The PDK used here is IHP SG13G2 with a modified .lib file: the timing, capacitance and power values were changed, while the .lef, .gds and wire RC files are unchanged. All results below are for the modified .lib, and differ from what the original PDK gives.

==> src/rtl/frame_fifo_writer.sv <==
// Write-side producer for the dual-clock frame FIFO: enforces sop/eop framing,
// applies FIFO backpressure, truncates over-length frames and keeps statistics.
module frame_fifo_writer #(
    parameter int DATA_WIDTH = 32,
    parameter int MAX_LEN    = 256,
    parameter int LEN_WIDTH  = 9,
    parameter int CNT_WIDTH  = 16
) (
    input  logic                  wclk,
    input  logic                  rst_n,
    input  logic                  sw_rst,
    input  logic                  enable,
    input  logic                  in_valid,
    output logic                  in_ready,
    input  logic [DATA_WIDTH-1:0] in_data,
    input  logic                  in_sop,
    input  logic                  in_eop,
    input  logic                  fifo_almost_full,
    input  logic                  fifo_full,
    output logic                  fifo_wr_en,
    output logic [DATA_WIDTH-1:0] fifo_wr_data,
    output logic                  fifo_sop,
    output logic                  fifo_eop,
    output logic                  busy,
    output logic [CNT_WIDTH-1:0]  frame_cnt,
    output logic [CNT_WIDTH-1:0]  trunc_cnt,
    output logic [CNT_WIDTH-1:0]  err_cnt
);

    typedef enum logic [1:0] {
        ST_IDLE = 2'd0,
        ST_PASS = 2'd1,
        ST_DROP = 2'd2
    } state_t;

    localparam logic [LEN_WIDTH-1:0] LEN_ZERO = {LEN_WIDTH{1'b0}};
    localparam logic [LEN_WIDTH-1:0] LEN_ONE  = {{(LEN_WIDTH-1){1'b0}}, 1'b1};
    localparam logic [LEN_WIDTH-1:0] LEN_LAST = LEN_WIDTH'(MAX_LEN - 1);

    state_t                  state_r;
    state_t                  state_s;
    logic [LEN_WIDTH-1:0]    len_r;
    logic [LEN_WIDTH-1:0]    len_s;
    logic                    in_ready_s;
    logic                    accept_s;
    logic                    write_s;
    logic                    wr_sop_s;
    logic                    wr_eop_s;
    logic                    frame_inc_s;
    logic                    trunc_inc_s;
    logic                    err_inc_s;

    logic                    fifo_wr_en_r;
    logic [DATA_WIDTH-1:0]   fifo_wr_data_r;
    logic                    fifo_sop_r;
    logic                    fifo_eop_r;
    logic                    busy_r;
    logic [CNT_WIDTH-1:0]    frame_cnt_r;
    logic [CNT_WIDTH-1:0]    trunc_cnt_r;
    logic [CNT_WIDTH-1:0]    err_cnt_r;

    // Saturating increment: counters stick at all-ones instead of wrapping.
    function automatic logic [CNT_WIDTH-1:0] sat_inc(
        input logic [CNT_WIDTH-1:0] cnt,
        input logic                 inc
    );
        if (inc && (cnt != {CNT_WIDTH{1'b1}})) begin
            return cnt + {{(CNT_WIDTH-1){1'b0}}, 1'b1};
        end else begin
            return cnt;
        end
    endfunction

    // Ready generation: DROP swallows words without needing FIFO space.
    always_comb begin
        in_ready_s = 1'b0;
        case (state_r)
            ST_IDLE: in_ready_s = enable && !fifo_almost_full && !fifo_full;
            ST_PASS: in_ready_s = !fifo_almost_full && !fifo_full;
            ST_DROP: in_ready_s = 1'b1;
            default: in_ready_s = 1'b0;
        endcase
    end

    assign accept_s = in_valid && in_ready_s;

    // Next-state, write decision and counter-increment decode.
    always_comb begin
        state_s     = state_r;
        len_s       = len_r;
        write_s     = 1'b0;
        wr_sop_s    = 1'b0;
        wr_eop_s    = 1'b0;
        frame_inc_s = 1'b0;
        trunc_inc_s = 1'b0;
        err_inc_s   = 1'b0;
        case (state_r)
            ST_IDLE: begin
                if (accept_s && in_sop) begin
                    write_s  = 1'b1;
                    wr_sop_s = 1'b1;
                    if (in_eop) begin
                        wr_eop_s    = 1'b1;
                        frame_inc_s = 1'b1;
                    end else begin
                        state_s = ST_PASS;
                        len_s   = LEN_ONE;
                    end
                end else if (accept_s) begin
                    err_inc_s = 1'b1;
                end else begin
                    state_s = ST_IDLE;
                end
            end
            ST_PASS: begin
                if (accept_s) begin
                    write_s   = 1'b1;
                    err_inc_s = in_sop;
                    if (in_eop) begin
                        wr_eop_s    = 1'b1;
                        frame_inc_s = 1'b1;
                        state_s     = ST_IDLE;
                        len_s       = LEN_ZERO;
                    end else if (len_r == LEN_LAST) begin
                        // Frame hit MAX_LEN: close it here and discard the tail.
                        wr_eop_s    = 1'b1;
                        frame_inc_s = 1'b1;
                        trunc_inc_s = 1'b1;
                        state_s     = ST_DROP;
                        len_s       = LEN_ZERO;
                    end else begin
                        len_s = len_r + LEN_ONE;
                    end
                end else begin
                    state_s = ST_PASS;
                end
            end
            ST_DROP: begin
                if (accept_s && in_eop) begin
                    state_s = ST_IDLE;
                end else begin
                    state_s = ST_DROP;
                end
            end
            default: begin
                state_s = ST_IDLE;
                len_s   = LEN_ZERO;
            end
        endcase
    end

    // State, output register and statistics; sw_rst mirrors rst_n synchronously.
    always_ff @(posedge wclk or negedge rst_n) begin
        if (!rst_n) begin
            state_r        <= ST_IDLE;
            len_r          <= LEN_ZERO;
            fifo_wr_en_r   <= 1'b0;
            fifo_wr_data_r <= {DATA_WIDTH{1'b0}};
            fifo_sop_r     <= 1'b0;
            fifo_eop_r     <= 1'b0;
            busy_r         <= 1'b0;
            frame_cnt_r    <= {CNT_WIDTH{1'b0}};
            trunc_cnt_r    <= {CNT_WIDTH{1'b0}};
            err_cnt_r      <= {CNT_WIDTH{1'b0}};
        end else if (sw_rst) begin
            state_r        <= ST_IDLE;
            len_r          <= LEN_ZERO;
            fifo_wr_en_r   <= 1'b0;
            fifo_wr_data_r <= {DATA_WIDTH{1'b0}};
            fifo_sop_r     <= 1'b0;
            fifo_eop_r     <= 1'b0;
            busy_r         <= 1'b0;
            frame_cnt_r    <= {CNT_WIDTH{1'b0}};
            trunc_cnt_r    <= {CNT_WIDTH{1'b0}};
            err_cnt_r      <= {CNT_WIDTH{1'b0}};
        end else begin
            state_r      <= state_s;
            len_r        <= len_s;
            fifo_wr_en_r <= write_s;
            fifo_sop_r   <= wr_sop_s;
            fifo_eop_r   <= wr_eop_s;
            busy_r       <= (state_s != ST_IDLE);
            frame_cnt_r  <= sat_inc(frame_cnt_r, frame_inc_s);
            trunc_cnt_r  <= sat_inc(trunc_cnt_r, trunc_inc_s);
            err_cnt_r    <= sat_inc(err_cnt_r, err_inc_s);
            if (write_s) begin
                fifo_wr_data_r <= in_data;
            end
        end
    end

    assign in_ready     = in_ready_s;
    assign fifo_wr_en   = fifo_wr_en_r;
    assign fifo_wr_data = fifo_wr_data_r;
    assign fifo_sop     = fifo_sop_r;
    assign fifo_eop     = fifo_eop_r;
    assign busy         = busy_r;
    assign frame_cnt    = frame_cnt_r;
    assign trunc_cnt    = trunc_cnt_r;
    assign err_cnt      = err_cnt_r;

endmodule
==> config.mk <==
export PLATFORM = ihp-sg13g2
export DESIGN_NAME = frame_fifo_writer
export DESIGN_NICKNAME = d
export VERILOG_FILES = /design/src/rtl/frame_fifo_writer.sv
export SDC_FILE = /design/constraint.sdc
export NUM_CORES = 1
export LEC_CHECK = 0
export BUFFER_PORTS_ARGS = -buffer_cell sg13g2_buf_2
export CAP_MARGIN = 20
export CORE_MARGIN = 30
export CORE_UTILIZATION = 30
export CTS_BUF_LIST = sg13g2_buf_8
export DETAILED_ROUTE_END_ITERATION = 10
export LIB_FILES = /design/modified/sg13g2_stdcell_typ_1p20V_25C.lib
export SYNTH_ARGS = -nofsm -noshare
export SYNTH_HDL_FRONTEND = slang
export SYNTH_SLANG_ARGS = --single-unit
==> constraint.sdc <==
create_clock -name wclk -period 1.73 [get_ports wclk]
set_clock_uncertainty 0.1 [all_clocks]
set_input_delay 0.346 -clock wclk [delete_from_list [all_inputs] [get_ports wclk]]
set_output_delay 0.346 -clock wclk [all_outputs]
set_load 0.005 [all_outputs]
==> ihp-sg13g2_excerpts/config.mk <==
# Some lines of ihp-sg13g2/config.mk
# A value set with ?= is a default, which the design's own settings replace.
export DONT_USE_CELLS += \
sg13g2_lgcp_1 \
sg13g2_sighold \
sg13g2_slgcp_1 \
sg13g2_dfrbp_2
export CORE_MARGIN ?= 17.5
export PLACE_DENSITY ?= 0.65
export MIN_ROUTING_LAYER    ?= Metal2
export MAX_ROUTING_LAYER    ?= Metal5
==> ihp-sg13g2_excerpts/tech.lef <==
# Some lines of ihp-sg13g2/lef/sg13g2_tech.lef
LAYER Metal2
  TYPE ROUTING ;
  DIRECTION VERTICAL ;
  PITCH 0.48 ;
  WIDTH 0.20 ;
END Metal2
LAYER Metal3
  TYPE ROUTING ;
  DIRECTION HORIZONTAL ;
  PITCH 0.42 ;
  WIDTH 0.20 ;
END Metal3
LAYER Metal4
  TYPE ROUTING ;
  DIRECTION VERTICAL ;
  PITCH 0.48 ;
  WIDTH 0.20 ;
END Metal4
LAYER Metal5
  TYPE ROUTING ;
  DIRECTION HORIZONTAL ;
  PITCH 0.42 ;
  WIDTH 0.20 ;
END Metal5
# Some lines of ihp-sg13g2/lef/sg13g2_stdcell.lef
SITE CoreSite
  CLASS CORE ;
  SIZE 0.48 BY 3.78 ;
END CoreSite
==> ihp-sg13g2_excerpts/setRC.tcl <==
# Some lines of ihp-sg13g2/setRC.tcl
# kohm/um and pF/um, for estimates until the routed wires are extracted.
set_layer_rc -layer Metal2 -resistance 2.53519E-03 -capacitance 1.69121E-04
set_layer_rc -layer Metal3 -resistance 1.54329E-03 -capacitance 1.82832E-04
set_layer_rc -layer Metal4 -resistance 6.31424E-04 -capacitance 1.66454E-04
set_layer_rc -layer Metal5 -resistance 6.84051E-04 -capacitance 8.57431E-05
set_wire_rc -signal -resistance 2.07259E-03 -capacitance 1.73072E-04
set_wire_rc -clock -resistance 2.48603E-03 -capacitance 1.44812E-04
==> ihp-sg13g2_excerpts/modified/cells.lib <==
/* Modified .lib (not the original IHP SG13G2 values) */
/* An excerpt, not the whole library; the values are the modified ones that the flow read. It holds,
   for a selection of cell families, the type with the most total area after synthesis of run 1. It
   also covers part of the worst setup path after layout of run 1. Delay tables are given for some
   arcs of that path, cut to the rows and columns near its slews and loads. Of an arc's conditions,
   only those that set its delay on the path are kept. The other tables are samples, cut to their
   first index points. Other cells, attributes and tables are omitted. */
/* /design/modified/sg13g2_stdcell_typ_1p20V_25C.lib (modified) */
library (sg13g2_stdcell_typ_1p20V_25C) {
  delay_model : table_lookup;
  capacitive_load_unit (1,pf);
  leakage_power_unit : "1pW";
  time_unit : "1ns";
  voltage_unit : "1V";
  nom_voltage : 1.2;
  power_lut_template (POWER_7x7ds1) {
    variable_1 : input_transition_time;
    variable_2 : total_output_net_capacitance;
  }
  lu_table_template (TIMING_DELAY_7x7ds1) {
    variable_1 : input_net_transition;
    variable_2 : total_output_net_capacitance;
  }
  power_lut_template (passive_POWER_7x1ds1) {
    variable_1 : input_transition_time;
  }
  cell (sg13g2_a21oi_1) {
    area : 9.072;
    cell_leakage_power : 72.1205;
    pin (Y) {
      direction : "output";
      function : "!((A1*A2)+B1)";
      timing () {
        related_pin : "A1";
        timing_sense : negative_unate;
        timing_type : combinational;
        cell_rise (TIMING_DELAY_7x7ds1) {
          index_1 ("0.0186, 0.0966, 0.174");
          index_2 ("0.001, 0.0234, 0.039");
          values ( \
            "0.0436265, 0.166194, 0.249924", \
            "0.0675625, 0.196381, 0.280506", \
            "0.080665, 0.22176, 0.306956" \
          );
        }
      }
      internal_power () {
        related_pin : "B1";
        rise_power (POWER_7x7ds1) {
          index_1 ("0.0186, 0.0966, 0.174");
          index_2 ("0.001, 0.0234, 0.039");
          values ( \
            "0.00343946, 0.0041257, 0.0040624", \
            "0.00334829, 0.00374402, 0.00381768", \
            "0.00358447, 0.00362661, 0.00371787" \
          );
        }
      }
    }
    pin (A1) {
      direction : "input";
      capacitance : 0.00280295;
      rise_capacitance : 0.00277691;
      fall_capacitance : 0.00282899;
    }
    pin (A2) {
      direction : "input";
      capacitance : 0.00283603;
      rise_capacitance : 0.00287911;
      fall_capacitance : 0.00279294;
    }
    pin (B1) {
      direction : "input";
      capacitance : 0.00267681;
      rise_capacitance : 0.00274238;
      fall_capacitance : 0.00261124;
    }
  }
  cell (sg13g2_and4_1) {
    area : 14.5152;
    cell_leakage_power : 92.6645;
    pin (X) {
      direction : "output";
      function : "(A*B*C*D)";
      timing () {
        related_pin : "A";
        timing_sense : positive_unate;
        timing_type : combinational;
        cell_rise (TIMING_DELAY_7x7ds1) {
          index_1 ("0.0186, 0.0966");
          index_2 ("0.001, 0.0234, 0.039");
          values ( \
            "0.116059, 0.200583, 0.247062", \
            "0.146737, 0.231961, 0.278358" \
          );
        }
      }
    }
    pin (A) {
      direction : "input";
      capacitance : 0.00225128;
      rise_capacitance : 0.00223858;
      fall_capacitance : 0.00226398;
    }
    pin (B) {
      direction : "input";
      capacitance : 0.002371;
      rise_capacitance : 0.00240375;
      fall_capacitance : 0.00233824;
    }
    pin (C) {
      direction : "input";
      capacitance : 0.00236663;
      rise_capacitance : 0.00240822;
      fall_capacitance : 0.00232504;
    }
    pin (D) {
      direction : "input";
      capacitance : 0.00237419;
      rise_capacitance : 0.00242475;
      fall_capacitance : 0.00232362;
    }
  }
  cell (sg13g2_buf_1) {
    area : 7.2576;
    cell_leakage_power : 56.2617;
    pin (X) {
      direction : "output";
      function : "A";
      timing () {
        related_pin : "A";
        timing_sense : positive_unate;
        timing_type : combinational;
        cell_fall (TIMING_DELAY_7x7ds1) {
          index_1 ("0.0966, 0.174");
          index_2 ("0.001, 0.0234");
          values ( \
            "0.0812072, 0.135029", \
            "0.10015, 0.155291" \
          );
        }
      }
    }
    pin (A) {
      direction : "input";
      capacitance : 0.00185598;
      rise_capacitance : 0.00188004;
      fall_capacitance : 0.00183192;
    }
  }
  cell (sg13g2_dfrbpq_1) {
    area : 48.9888;
    cell_leakage_power : 321.625;
    pin (Q) {
      direction : "output";
      function : "IQ";
      timing () {
        related_pin : "CLK";
        timing_sense : non_unate;
        timing_type : rising_edge;
        cell_rise (TIMING_DELAY_7x7ds1) {
          index_1 ("0.0186, 0.0966");
          index_2 ("0.001, 0.0234");
          values ( \
            "0.250099, 0.35449", \
            "0.310213, 0.415523" \
          );
        }
      }
    }
    pin (CLK) {
      direction : "input";
      capacitance : 0.00210496;
      rise_capacitance : 0.00225671;
      fall_capacitance : 0.00192791;
      internal_power () {
        rise_power (passive_POWER_7x1ds1) {
          index_1 ("0.0186, 0.0966, 0.174");
          values ( \
            "0.0129248, 0.0124728, 0.0125037" \
          );
        }
      }
    }
    pin (D) {
      direction : "input";
      capacitance : 0.00107891;
      rise_capacitance : 0.00107124;
      fall_capacitance : 0.00108659;
    }
    pin (RESET_B) {
      direction : "input";
      capacitance : 0.00386586;
      rise_capacitance : 0.00387341;
      fall_capacitance : 0.00385957;
    }
    ff (IQ,IQN) {
      clear : "RESET_B'";
      clocked_on : "CLK";
      next_state : "D";
    }
  }
  cell (sg13g2_inv_1) {
    area : 5.4432;
    cell_leakage_power : 49.7725;
    pin (Y) {
      direction : "output";
      function : "!(A)";
      timing () {
        related_pin : "A";
        timing_sense : negative_unate;
        timing_type : combinational;
        cell_rise (TIMING_DELAY_7x7ds1) {
          index_1 ("0.0186, 0.0966");
          index_2 ("0.001, 0.0234, 0.039");
          values ( \
            "0.0255002, 0.105272, 0.15889", \
            "0.0493934, 0.15795, 0.213704" \
          );
        }
      }
    }
    pin (A) {
      direction : "input";
      capacitance : 0.00266673;
      rise_capacitance : 0.00271486;
      fall_capacitance : 0.00261861;
    }
  }
  cell (sg13g2_mux2_1) {
    area : 18.144;
    cell_leakage_power : 125.633;
    pin (X) {
      direction : "output";
      function : "(!S*A0)+(S*A1)";
      timing () {
        related_pin : "S";
        timing_sense : negative_unate;
        timing_type : combinational;
        when : "(A0 * !A1)";
        cell_fall (TIMING_DELAY_7x7ds1) {
          index_1 ("0.0966, 0.174, 0.3294");
          index_2 ("0.001, 0.0234, 0.039");
          values ( \
            "0.163392, 0.226097, 0.260534", \
            "0.183603, 0.246195, 0.280773", \
            "0.212593, 0.275275, 0.309758" \
          );
        }
      }
    }
    pin (A0) {
      direction : "input";
      capacitance : 0.0025303;
      rise_capacitance : 0.00256894;
      fall_capacitance : 0.00249165;
    }
    pin (A1) {
      direction : "input";
      capacitance : 0.002625;
      rise_capacitance : 0.00266348;
      fall_capacitance : 0.00258651;
    }
    pin (S) {
      direction : "input";
      capacitance : 0.00459578;
      rise_capacitance : 0.0046379;
      fall_capacitance : 0.00455367;
    }
  }
  cell (sg13g2_nand2_1) {
    area : 7.2576;
    cell_leakage_power : 62.5591;
    pin (Y) {
      direction : "output";
      function : "!(A*B)";
      internal_power () {
        related_pin : "B";
        rise_power (POWER_7x7ds1) {
          index_1 ("0.0186, 0.0966");
          index_2 ("0.001, 0.0234, 0.039");
          values ( \
            "0.00249359, 0.0026822, 0.00265065", \
            "0.00229858, 0.00250818, 0.00251482" \
          );
        }
      }
    }
    pin (A) {
      direction : "input";
      capacitance : 0.00227988;
      rise_capacitance : 0.00231284;
      fall_capacitance : 0.00224693;
    }
    pin (B) {
      direction : "input";
      capacitance : 0.00235271;
      rise_capacitance : 0.00244586;
      fall_capacitance : 0.00225956;
    }
  }
  cell (sg13g2_nand3_1) {
    area : 9.072;
    pin (Y) {
      direction : "output";
      function : "!(A*B*C)";
      timing () {
        related_pin : "A";
        timing_sense : negative_unate;
        timing_type : combinational;
        cell_fall (TIMING_DELAY_7x7ds1) {
          index_1 ("0.0186, 0.0966, 0.174");
          index_2 ("0.001, 0.0234");
          values ( \
            "0.066773, 0.273969", \
            "0.105519, 0.329963", \
            "0.130162, 0.38354" \
          );
        }
      }
    }
    pin (A) {
      direction : "input";
      capacitance : 0.00227502;
      rise_capacitance : 0.00230343;
      fall_capacitance : 0.0022466;
    }
    pin (B) {
      direction : "input";
      capacitance : 0.0023775;
      rise_capacitance : 0.00246078;
      fall_capacitance : 0.00229422;
    }
    pin (C) {
      direction : "input";
      capacitance : 0.00235354;
      rise_capacitance : 0.0024492;
      fall_capacitance : 0.00225789;
    }
  }
  cell (sg13g2_nor2_1) {
    area : 7.2576;
    cell_leakage_power : 38.1448;
    pin (Y) {
      direction : "output";
      function : "!(A+B)";
    }
    pin (A) {
      direction : "input";
      capacitance : 0.0022197;
      rise_capacitance : 0.00219889;
      fall_capacitance : 0.0022405;
    }
    pin (B) {
      direction : "input";
      capacitance : 0.00213091;
      rise_capacitance : 0.00218472;
      fall_capacitance : 0.0020771;
    }
  }
  cell (sg13g2_nor4_2) {
    area : 21.7728;
    pin (Y) {
      direction : "output";
      function : "!(A+B+C+D)";
      timing () {
        related_pin : "A";
        timing_sense : negative_unate;
        timing_type : combinational;
        cell_rise (TIMING_DELAY_7x7ds1) {
          index_1 ("0.0186, 0.0966");
          index_2 ("0.001, 0.0468");
          values ( \
            "0.164582, 0.571449", \
            "0.202257, 0.609938" \
          );
        }
      }
    }
    pin (A) {
      direction : "input";
      capacitance : 0.00420398;
      rise_capacitance : 0.00415542;
      fall_capacitance : 0.00425254;
    }
    pin (B) {
      direction : "input";
      capacitance : 0.00417353;
      rise_capacitance : 0.00416086;
      fall_capacitance : 0.00418619;
    }
    pin (C) {
      direction : "input";
      capacitance : 0.0041406;
      rise_capacitance : 0.00416111;
      fall_capacitance : 0.0041201;
    }
    pin (D) {
      direction : "input";
      capacitance : 0.0040398;
      rise_capacitance : 0.00417464;
      fall_capacitance : 0.00390496;
    }
  }
  cell (sg13g2_o21ai_1) {
    area : 9.072;
    cell_leakage_power : 79.7832;
    pin (Y) {
      direction : "output";
      function : "!((A1+A2)*B1)";
      timing () {
        related_pin : "A2";
        timing_sense : negative_unate;
        timing_type : combinational;
        cell_rise (TIMING_DELAY_7x7ds1) {
          index_1 ("0.0186, 0.0966");
          index_2 ("0.001, 0.0234");
          values ( \
            "0.0871409, 0.322382", \
            "0.130967, 0.375468" \
          );
        }
      }
    }
    pin (A1) {
      direction : "input";
      capacitance : 0.00340527;
      rise_capacitance : 0.00349882;
      fall_capacitance : 0.00331171;
    }
    pin (A2) {
      direction : "input";
      capacitance : 0.00337401;
      rise_capacitance : 0.00356282;
      fall_capacitance : 0.0031852;
    }
    pin (B1) {
      direction : "input";
      capacitance : 0.00324173;
      rise_capacitance : 0.00333262;
      fall_capacitance : 0.00315084;
    }
  }
  cell (sg13g2_or3_1) {
    area : 12.7008;
    cell_leakage_power : 81.6884;
    pin (X) {
      direction : "output";
      function : "(A+B+C)";
      timing () {
        related_pin : "A";
        timing_sense : positive_unate;
        timing_type : combinational;
        cell_rise (TIMING_DELAY_7x7ds1) {
          index_1 ("0.0186, 0.0966, 0.174");
          index_2 ("0.001, 0.0234");
          values ( \
            "0.0703665, 0.144095", \
            "0.114932, 0.18909", \
            "0.145231, 0.220579" \
          );
        }
      }
    }
    pin (A) {
      direction : "input";
      capacitance : 0.00207538;
      rise_capacitance : 0.00208385;
      fall_capacitance : 0.00206693;
    }
    pin (B) {
      direction : "input";
      capacitance : 0.0020221;
      rise_capacitance : 0.0020515;
      fall_capacitance : 0.0019927;
    }
    pin (C) {
      direction : "input";
      capacitance : 0.00192246;
      rise_capacitance : 0.00199951;
      fall_capacitance : 0.00184542;
    }
  }
  cell (sg13g2_xor2_1) {
    area : 14.5152;
    cell_leakage_power : 86.864;
    pin (X) {
      direction : "output";
      function : "(A^B)";
      timing () {
        related_pin : "A";
        timing_sense : non_unate;
        timing_type : combinational;
        cell_rise (TIMING_DELAY_7x7ds1) {
          index_1 ("0.0186, 0.0966");
          index_2 ("0.001, 0.0234, 0.039");
          values ( \
            "0.062837, 0.204014, 0.300705", \
            "0.0934534, 0.239431, 0.336437" \
          );
        }
      }
    }
    pin (A) {
      direction : "input";
      capacitance : 0.00419405;
      rise_capacitance : 0.00424396;
      fall_capacitance : 0.00414412;
    }
    pin (B) {
      direction : "input";
      capacitance : 0.003749;
      rise_capacitance : 0.00380824;
      fall_capacitance : 0.00368975;
    }
  }
}
(results with the modified .lib)
[Word level (Yosys, flattened, before mapping)]
Index checks and enable logic that the tools add are counted.
Storage, ports and cells
  logic and storage cells: 87
  memory bits (read-only): 0
  memories: 0
  flip-flop bits (word level): 95
  bits in latches: 0
  input bits: 41
  output and inout port bits: 85
  bits in writable memories: 0
Operators by class
  bitwise gates (word level): 0
  eq/ne operators: 10
  divide/modulo/power cells: 0
  reductions and logical operators: 18
  muxes and demuxes: 45
  shift-type cells: 0
  $add $sub $neg: 4
  multipliers: 0
  order comparisons: 0
Operator list (count)
  $mux W16: 6
  $mux W32: 2
  $mux W9: 6
  $add A16 B1 Y16 const B: 3
  $ne A16 B16 Y1 const B: 3
  $pmux W9 S3: 1
  $mux W1: 17
  $mux W2: 8
  $reduce_bool A2 Y1: 5
  $add A9 B1 Y9 const B: 1
  $eq A9 B8 Y1 const B: 1
  $logic_and A1 B1 Y1: 9
  $ne A3 B3 Y1 const B: 3
  $pmux W1 S2: 3
  $pmux W2 S3: 1
  $reduce_and A4 Y1: 1
  $pmux W1 S3: 1
  $eq A2 B1 Y1 const B: 1
  $eq A2 B2 Y1 const B: 1
  $logic_not A1 Y1: 2
  $logic_not A2 Y1: 1
  $ne A2 B2 Y1 const B: 1

[Depth between registers and ports, before layout]
Gate-level depths: netlist of run 1.
  depth after elaboration: 11
  depth in mapped cells: 8
  gate-level depth less buffers: 5

[Worst setup path after synthesis of run 1]
Ideal clock, no wire load.
  path type: register to register
  start: register len_r[0]
  end: register frame_cnt_r[6], in the netlist frame_cnt[6]
  buffers on the path: 2
  data arrival time: 1.452 ns
  path slack: -0.016 ns
  clock period less this slack: 1.746 ns
  setup time: 0.194 ns
  data required time: 1.436 ns
  cell stages (with the launch flop): 8
  cell sequence: dfrbpq_1 buf_8 nand4_1 o21ai_1 nand3_1 buf_4 nor4_2 mux2_1
Between the ends
  longest elaborated chain between the ends: 7
Ends and longest elaborated chain
  from (decl): line 42  | logic [LEN_WIDTH-1:0] len_r;
  from (signal assigned): line 178  | len_r <= len_s;
  $eq A9 B8 Y1: line 124  | end else if (len_r == LEN_LAST) begin
  $mux W1: line 124
  $mux W1: line 119  | if (in_eop) begin
  $mux W1: line 116  | if (accept_s) begin
  $pmux W1 S2: line 97  | case (state_r)
  $logic_and A1 B1 Y1: line 67  | if (inc && (cnt != {CNT_WIDTH{1'b1}})) begin
  $reduce_bool A2 Y1 (no line)
  to (signal assigned): line 162  | frame_cnt_r <= {CNT_WIDTH{1'b0}};
  to (signal assigned): line 173  | frame_cnt_r <= {CNT_WIDTH{1'b0}};
  to (signal assigned): line 183  | frame_cnt_r <= sat_inc(frame_cnt_r, frame_inc_s);
  to (decl): line 58  | logic [CNT_WIDTH-1:0] frame_cnt_r;
Every way passes these cells.
A chain may end at the register's enable or synchronous reset.

[Worst setup path in the final report of run 1]
  start: register len_r[4]
  end: register frame_cnt_r[3], in the netlist frame_cnt[3]
The elaborated chain is that of the path after synthesis.

[Cells and area after synthesis of run 1, for the excerpt's cell types]
Instances and area
  dfrbpq_1: count 95, area 4653.9 µm²
  nand2_1: count 89, area 645.9 µm²
  a21oi_1: count 63, area 571.5 µm²
  mux2_1: count 18, area 326.6 µm²
  o21ai_1: count 31, area 281.2 µm²
  nor2_1: count 35, area 254.0 µm²
  buf_1: count 34, area 246.8 µm²
  inv_1: count 32, area 174.2 µm²
  and4_1: count 11, area 159.7 µm²
  nand3_1: count 15, area 136.1 µm²
  nor4_2: count 4, area 87.1 µm²
  or3_1: count 6, area 76.2 µm²
  xor2_1: count 5, area 72.6 µm²
  other types (20): count 138, area 1554.8 µm²
  total: count 576, area 9240.6 µm²

[Cell delays on the worst setup path of the routed design of run 1]
With extracted wires. A load is pins plus wire; the timer also models wire resistance, so a delay can differ from the table's value at that load.
Start of the path
  path type: register to register
  clock arrival at the launching flip-flop: 0.2036 ns
Arcs
  dfrbpq_1: arc CLK -> Q, transitions rise -> rise, input wire delay 0.0000 ns, input transition 0.0302 ns, fanout 2, load 0.0074 pF, cell delay 0.2890 ns, output arrival 0.4926 ns
  nand4_1: arc C -> Y, transitions rise -> fall, input wire delay 0.0000 ns, input transition 0.0646 ns, fanout 1, load 0.0047 pF, cell delay 0.1887 ns, output arrival 0.6813 ns
  buf_1: arc A -> X, transitions fall -> fall, input wire delay 0.0000 ns, input transition 0.1419 ns, fanout 2, load 0.0062 pF, cell delay 0.1050 ns, output arrival 0.7863 ns
  o21ai_1: arc A2 -> Y, transitions fall -> rise, input wire delay 0.0001 ns, input transition 0.0307 ns, fanout 1, load 0.0048 pF, cell delay 0.1345 ns, output arrival 0.9209 ns
  buf_1: arc A -> X, transitions rise -> rise, input wire delay 0.0001 ns, input transition 0.1409 ns, fanout 3, load 0.0090 pF, cell delay 0.1127 ns, output arrival 1.0337 ns
  nand3_1: arc A -> Y, transitions rise -> fall, input wire delay 0.0001 ns, input transition 0.0461 ns, fanout 1, load 0.0025 pF, cell delay 0.0948 ns, output arrival 1.1285 ns
  buf_2: arc A -> X, transitions fall -> fall, input wire delay 0.0000 ns, input transition 0.0895 ns, fanout 6, load 0.0342 pF, cell delay 0.1319 ns, output arrival 1.2604 ns
  nor4_2: arc A -> Y, transitions fall -> rise, input wire delay 0.0010 ns, input transition 0.0623 ns, fanout 1, load 0.0066 pF, cell delay 0.2357 ns, output arrival 1.4971 ns
  mux2_1: arc S -> X, transitions rise -> fall, input wire delay 0.0001 ns, input transition 0.1915 ns, fanout 1, load 0.0013 pF, cell delay 0.1878 ns, output arrival 1.6850 ns
End of the path
  data arrival time: 1.6850 ns
  data required time: 1.6511 ns
  path slack: -0.0339 ns

(results with the modified .lib)
==> results of run 1 <==
[worst max-delay path: stages (launching register included)]
cell             delay [ns]
sg13g2_dfrbpq_1        0.29
sg13g2_nand4_1         0.19
sg13g2_buf_1           0.10
sg13g2_o21ai_1         0.13
sg13g2_buf_1           0.11
sg13g2_nand3_1         0.09
sg13g2_buf_2           0.13
sg13g2_nor4_2          0.24
sg13g2_mux2_1          0.19
[layer usage]
layer	track usage, %	vias up
Metal4	0.0711	2
Metal3	8.68	88
Metal1	-	2592
Metal5	0	-
Metal2	13.4	2267
[cell type report]
cell class,instances,area [µm²],area share (%)
inverters,32,174,1.45
multi-input cells,397,4100,34.2
repair buffers,304,2650,22.1
clock buffers,17,401,3.34
flip-flops and latches,95,4660,38.9
clock inverters,1,5.44,0.0454
[through the flow]
stage	TNS (ns)	power [mW]	instance area (µm²)	cells
6_report	-0.0757	4.93	12000	846
3_3_place_gp	-3.91	3.69	11000	797
5_1_grt	-3.38	5.07	12000	846
2_1_floorplan	-0.0310	3.59	9240	576
4_1_cts	-0.330	4.96	11500	826
3_5_place_dp	-4.87	3.69	11000	797
[power by group through the flow]
stage,logic (mW),clock network (mW),registers [mW]
floorplan,0.0589,0,3.53
global placement,0.162,0,3.53
detailed placement,0.164,0,3.53
CTS,0.165,1.30,3.50
global route,0.187,1.39,3.49
finish,0.168,1.27,3.50
[cells by family (layout without fill, tap and decap cells)]
kind of cell           count (synthesis)  in the layout  share of synthesized area [%]
flip-flops                            95             95                           50.4
AO/OA/AOI/OAI                        103            103                           10.4
buffers and inverters                 84            354                           7.28
XOR/XNOR                               7              7                           1.10
AND/OR/NAND/NOR                      269            269                           27.3
multiplexers                          18             18                           3.53
[registers in the layout, summed over array words and instances, names as in the netlist]
name / count
busy: 1
err_cnt: 16
fifo_eop: 1
fifo_sop: 1
fifo_wr_data: 32
fifo_wr_en: 1
frame_cnt: 16
len_r: 9
state_r: 2
trunc_cnt: 16
[cells in the final DEF, fill, tap and decap left out, drive strengths merged]
cell,n
nand4,25
and2,8
or3,7
a21oi,63
a21o,5
or2,2
or4,4
and3,8
mux2,18
nor2,36
inv,33
o21ai,31
a221oi,1
nor3,27
dfrbpq,95
nand2b,6
and4,11
nor4,13
nand3,15
buf,321
a22oi,3
nor2b,13
xor2,5
xnor2,2
nand2,89
nand3b,5
[repair_timing]
| action | in CTS | in global routing |
|---|---|---|
| setup endpoints to repair | 24 | 85 |
| pin swaps | 21 | 32 |
| resized for setup | 10 | 55 |
| setup buffers | 11 | 24 |
[worst max path at each step]
| stage | start | endpoint |
|---|---|---|
| after floorplan | len_r[4] | frame_cnt[6] |
| after global placement | fifo_full | trunc_cnt[2] |
| after detailed placement | fifo_full | trunc_cnt[3] |
| after CTS | len_r[5] | frame_cnt[3] |
| after global routing | len_r[6] | frame_cnt[3] |
| final | len_r[4] | frame_cnt[3] |
==> results_dict.tcl, run 1 <==
set metrics [dict create \
    internal-power_mw 4.34 \
    antenna_cells_inserted 0 \
    detail-route-antenna-nets 0 \
    wl_metal3_um 9910 \
    p_leak_nw 668 \
    post_route_cells_drive_above_1_share_pct 26.8 \
    postSynthCellCount 576 \
    synth.top_cells.by_count "sg13g2_dfrbpq_1 (95), sg13g2_nand2_1 (89), sg13g2_a21oi_1 (63)" \
    finalCritPeriodShare_pct 102 \
    tritoncts "done" \
    min_path_cells 3 \
    die_y_um 236 \
    post-synth-top-area-fraction_pct 50.4 \
    cts-buffers-inserted 17 \
    hold_path_end "fifo_wr_data[14]" \
    failed_checks "max-fanout violations, negative setup slack" \
    critical_path.reg2reg.endpoint "frame_cnt[3]" \
    synth_sequential_area_ratio_pct 50.4 \
    die_area_mm2 0.0555 \
    layout.core_utilization_pct 39.4 \
    switching_share_pct 12.0 \
    worst_r2r_path_depth 8 \
    hold_path.class "input port to flop" \
    unique_cell_type_count_in_the_yosys_netlist 33 \
    synthFlopType "sg13g2_dfrbpq_1" \
    route.top_layer_used "Metal5" \
    routed-wl-metal4_um 536 \
    synth_area_per_cell_um2 16.0 \
    finalWorstSetupSlack_ns -0.0339 \
    synthDominantAreaCellType "sg13g2_dfrbpq_1" \
    route.layer.metal2.wl_um 12900 \
    synth-seq-cells 95 \
    globalplace.congestion 0.511 \
    cts.sink_count 95 \
    worst_ep_arrival_time_ns 1.68 \
    final_period_minus_worst_setup_slack_ns 1.76 \
    cts_root_buffer "sg13g2_buf_8" \
    finalNetCount 888 \
    crit_path_max_fanout 6 \
    report.final.setup_viol 6 \
    grt_pass1_vias 4895 \
    slew-limit-headroom_pct 90.2 \
    fmax_mhz 567 \
    grt_max_degree 17 \
    r2r_setup_slack_ns -0.03 \
    power_density_mw_per_mm2 411 \
    r2r-start "len_r[4]" \
    final-hold-violation-count 0 \
    layout.filler_cells 1936 \
    vias 4949 \
    grt_setup_unrepaired "true" \
    vias_per_cell 5.85 \
    pwr-share-seq_pct 70.9 \
    gr-usage-all-layers_pct 5.41 \
    hpwlAfterDp_um 18100 \
    synth_top_cells_by_area "sg13g2_dfrbpq_1 (50%), sg13g2_nand2_1 (7.0%), sg13g2_a21oi_1 (6.2%), sg13g2_mux2_1 (3.5%), sg13g2_o21ai_1 (3.0%)" \
    max-clock-path-buffers 2 \
    power_switching_mw 0.591 \
    floorplan.tapcells 0 \
    initial_core_util_pct 30.3 \
    clk-insertion-delay-late_ns 0.20 \
    ys.warnings.count 1 \
    detail_route.first_pass.iterations 4 \
    wl_per_cell_um 27.6 \
    kind_of_launch_point_of_the_worst_setup_path "flop" \
    post_synthesis_instance_area_mm2 0.00924 \
    critPathRequiredTime_ns 1.65 \
    first_pass_grt_wire_length_um 33800 \
    clkTransAtPathRegs_ns 0.03 \
    path_class "flop to flop" \
    worst_setup_path_end_kind "flop" \
    tightestPinTransition_ns 0.245 \
    dp_slack_ns -0.162 \
    horizontal_die_dimension_um 236 \
    antenna_found_initial 0 \
    total_wire_length_um 23300 \
    clkPwrFrac_pct 25.7 \
    maxCapViolations 0 \
    holdCritStartpoint "in_data[14]" \
    synthToLayoutAreaGrowth_pct 29.8 \
    result_of_the_run "finished, violations left" \
    syn_nets 617 \
    finalMaxSlewViolations 0 \
    max_fanout_violation_count 1 \
    drc_errors 0 \
    cts_hold_repair.buffers 0 \
    combPwrFrac_pct 3.4 \
    vdd_ir_drop_max_uv 4920 \
    overflow 0 \
    floorplan.core_area_mm2 0.0305 \
    synth_most_common_cell "sg13g2_dfrbpq_1" \
    design.portCount 126 \
    drt_iter0_drc 227 \
    cts-htree-levels 4 \
    port-buffer-count 125 \
    hold_ws_ns 0.239 \
    rows 46 \
]
No activity file was read; power rests on OpenSTA's default activity.
==> run 2: changes to the inputs <==
--- a/config.mk
+++ b/config.mk
@@ -8,10 +8,11 @@
 export BUFFER_PORTS_ARGS = -buffer_cell sg13g2_buf_2
 export CAP_MARGIN = 20
 export CORE_MARGIN = 30
-export CORE_UTILIZATION = 30
+export CORE_UTILIZATION = 51
 export CTS_BUF_LIST = sg13g2_buf_8
 export DETAILED_ROUTE_END_ITERATION = 10
 export LIB_FILES = /design/modified/sg13g2_stdcell_typ_1p20V_25C.lib
+export PLACE_DENSITY = 0.8
 export SYNTH_ARGS = -nofsm -noshare
 export SYNTH_HDL_FRONTEND = slang
 export SYNTH_SLANG_ARGS = --single-unit
(results with the modified .lib)
==> run 2 against run 1 <==
The flow still finishes with violations (max-fanout violations, negative setup slack). Largest cell class unchanged. Total power decreased by 0.55%. Die area decreased by 32%. Clock-buffer cell count unchanged. Routed wire length decreased by 0.12%. Clock power decreased by 3%. Critical endpoint is now frame_cnt[6].
==> results_dict.tcl, run 2 (synthesis results as in run 1) <==
set metrics [dict create \
    report.final.setup_viol 28 \
    drt_iter0_drc 287 \
    critical-path-slowest-cell "sg13g2_dfrbpq_2" \
    drc_errors 0 \
    crit_path_frequent_cell "sg13g2_buf_2" \
    floorplan.tapcells 0 \
    crit_path_max_fanout 7 \
    overflow 0 \
    hpwlAfterDp_um 17400 \
    worst_setup_path_end_kind "flop" \
    die_y_um 195 \
    tightestPinTransition_ns 0.296 \
    clkTransAtPathRegs_ns 0.03 \
    max_fanout_violation_count 1 \
    vias 5150 \
    cts-buffers-inserted 17 \
    worst_ep_arrival_time_ns 1.78 \
    vdd_ir_drop_max_uv 9020 \
    switching_share_pct 11.4 \
    horizontal_die_dimension_um 195 \
    highest_count_cells_in_the_layout_ignoring_fill_and_taps "sg13g2_buf_2 (158), sg13g2_buf_1 (132), sg13g2_dfrbpq_1 (91)" \
    place_inst 778 \
    antenna_cells_inserted 0 \
    design.portCount 126 \
    cts_root_buffer "sg13g2_buf_8" \
    critPathRequiredTime_ns 1.64 \
    detail_route.first_pass.iterations 4 \
    detail-route-antenna-nets 0 \
    result_of_the_run "finished, violations left" \
    gr-usage-all-layers_pct 7.61 \
    clkPwrFrac_pct 25.1 \
    first_pass_grt_wire_length_um 33800 \
    r2r_setup_slack_ns -0.14 \
    wl_per_cell_um 27.5 \
    grt_max_degree 17 \
    critical_path.top_delay_family "simple AND/OR/NAND/NOR gates" \
    cts-htree-levels 4 \
    vias_per_cell 6.09 \
    die_area_mm2 0.0379 \
    finalNetCount 888 \
    rows 35 \
    failed_checks "max-fanout violations, negative setup slack" \
    initial_core_util_pct 52.2 \
    path_class "flop to flop" \
    slew-limit-headroom_pct 88.2 \
    antenna_found_initial 0 \
    max-clock-path-buffers 2 \
    dp_slack_ns -0.129 \
    design_power_total_mw 4.91 \
    crit_path_max_incr_delay_ns 0.31 \
    total_wire_length_um 23300 \
    hold_path.class "input port to flop" \
    path_cells "nand4_1 > buf_1 > o21ai_1 > buf_2 > nand3_1 > buf_2 > nor4_2 > mux2_1" \
    path_buf_inv 3 \
    final-hold-violation-count 0 \
    clk-insertion-delay-late_ns 0.20 \
    floorplan.core_area_mm2 0.0177 \
    kind_of_launch_point_of_the_worst_setup_path "flop" \
    globalplace.congestion 0.550 \
    internal-power_mw 4.34 \
    post_route_cells_drive_above_1_share_pct 27.9 \
    port-buffer-count 125 \
    cts.sink_count 95 \
    finalWorstSetupSlack_ns -0.140 \
    maxCapViolations 0 \
    grt_pass1_vias 5037 \
    final_period_minus_worst_setup_slack_ns 1.87 \
    p_leak_nw 243 \
    power_switching_mw 0.561 \
    fmax_mhz 535 \
    mostFrequentLayoutCell "sg13g2_buf_2" \
    pwr-share-seq_pct 71.3 \
    largest_register_ff_count 32 \
    synthToLayoutAreaGrowth_pct 30.4 \
    finalMaxSlewViolations 0 \
    power_density_mw_per_mm2 407 \
    finalNonFillerCells 846 \
    finalCritPeriodShare_pct 108 \
    grt_setup_unrepaired "true" \
    combPwrFrac_pct 3.5 \
    tritoncts "done" \
]
## run 2: changes by cell type in the layout (fill, tap and decap cells not counted), moves of 2 or more
cell            before  now
sg13g2_buf_1       135  132
sg13g2_buf_8        25   27
sg13g2_nand2_1      88   86
sg13g2_nand2_2       1    3
sg13g2_nor3_1       11    8
sg13g2_nor3_2       16   19
## run 2: power by group through the flow
stage,Combinational [mW],Sequential [mW],Clock (mW)
3_5_place_dp,0.160,3.53,0
2_1_floorplan,0.0589,3.53,0
5_1_grt,0.190,3.50,1.33
6_report,0.174,3.50,1.23
3_3_place_gp,0.154,3.53,0
4_1_cts,0.166,3.50,1.26
## run 2: path summary, 6_finish.rpt
| check | startpoint | endpoint | cells after the start |
|---|---|---|---|
| worst max-delay path | len_r[2] | frame_cnt[6] | 8 |
| worst min-delay path | in_data[20] | fifo_wr_data[20] | 3 |
| worst max register to register | len_r[2] | frame_cnt[6] | 8 |
| worst min register to register | fifo_wr_data[25] | fifo_wr_data[25] | 2 |
| max in group asynchronous | rst_n | err_cnt[8] | 3 |
| min in group asynchronous | rst_n | fifo_wr_data[20] | 2 |
## run 2: metal layers
| metal | up-vias | track usage [%] | routed length [µm] |
|---|---|---|---|
| Metal5 | - | 0 | 4 |
| Metal4 | 2 | 0.172 | 1170 |
| Metal3 | 195 | 12.1 | 10100 |
| Metal2 | 2357 | 18.9 | 12100 |
| Metal1 | 2596 | - | - |
## run 2: area by class of cell
class                   count  area, µm²
fillers                   823       5660
flip-flops and latches     95       4660
multi-input cells         397       4120
repair buffers            304       2690
clock buffers              17        401
inverters                  32        176
clock inverters             1       5.44
## run 2: timing repair
item	in CTS	in global routing
hold buffers	0	0
setup buffers	17	39
cloned	0	0
pin swaps	31	53
setup endpoints to repair	37	75
gates resized for setup	19	56
## run 2: tightest hold or removal path: cells and delay by family
family / cells / cell delay (ns)
AND/OR/NAND/NOR: 1 / 0.04
buffers and inverters: 1 / 0.05
AO/OA/AOI/OAI: 1 / 0.05
## run 2: stage by stage
step	instance area, µm²	hold WS [ns]	TNS (ns)	util, %
2_1_floorplan	9240	0.326	-0.0310	-
3_3_place_gp	10800	0.325	-0.390	61.2
3_5_place_dp	10800	0.330	-2.06	61.2
4_1_cts	11500	0.230	-0.690	64.8
5_1_grt	12100	0.229	-5.53	68.0
6_report	12100	0.246	-1.80	68.0
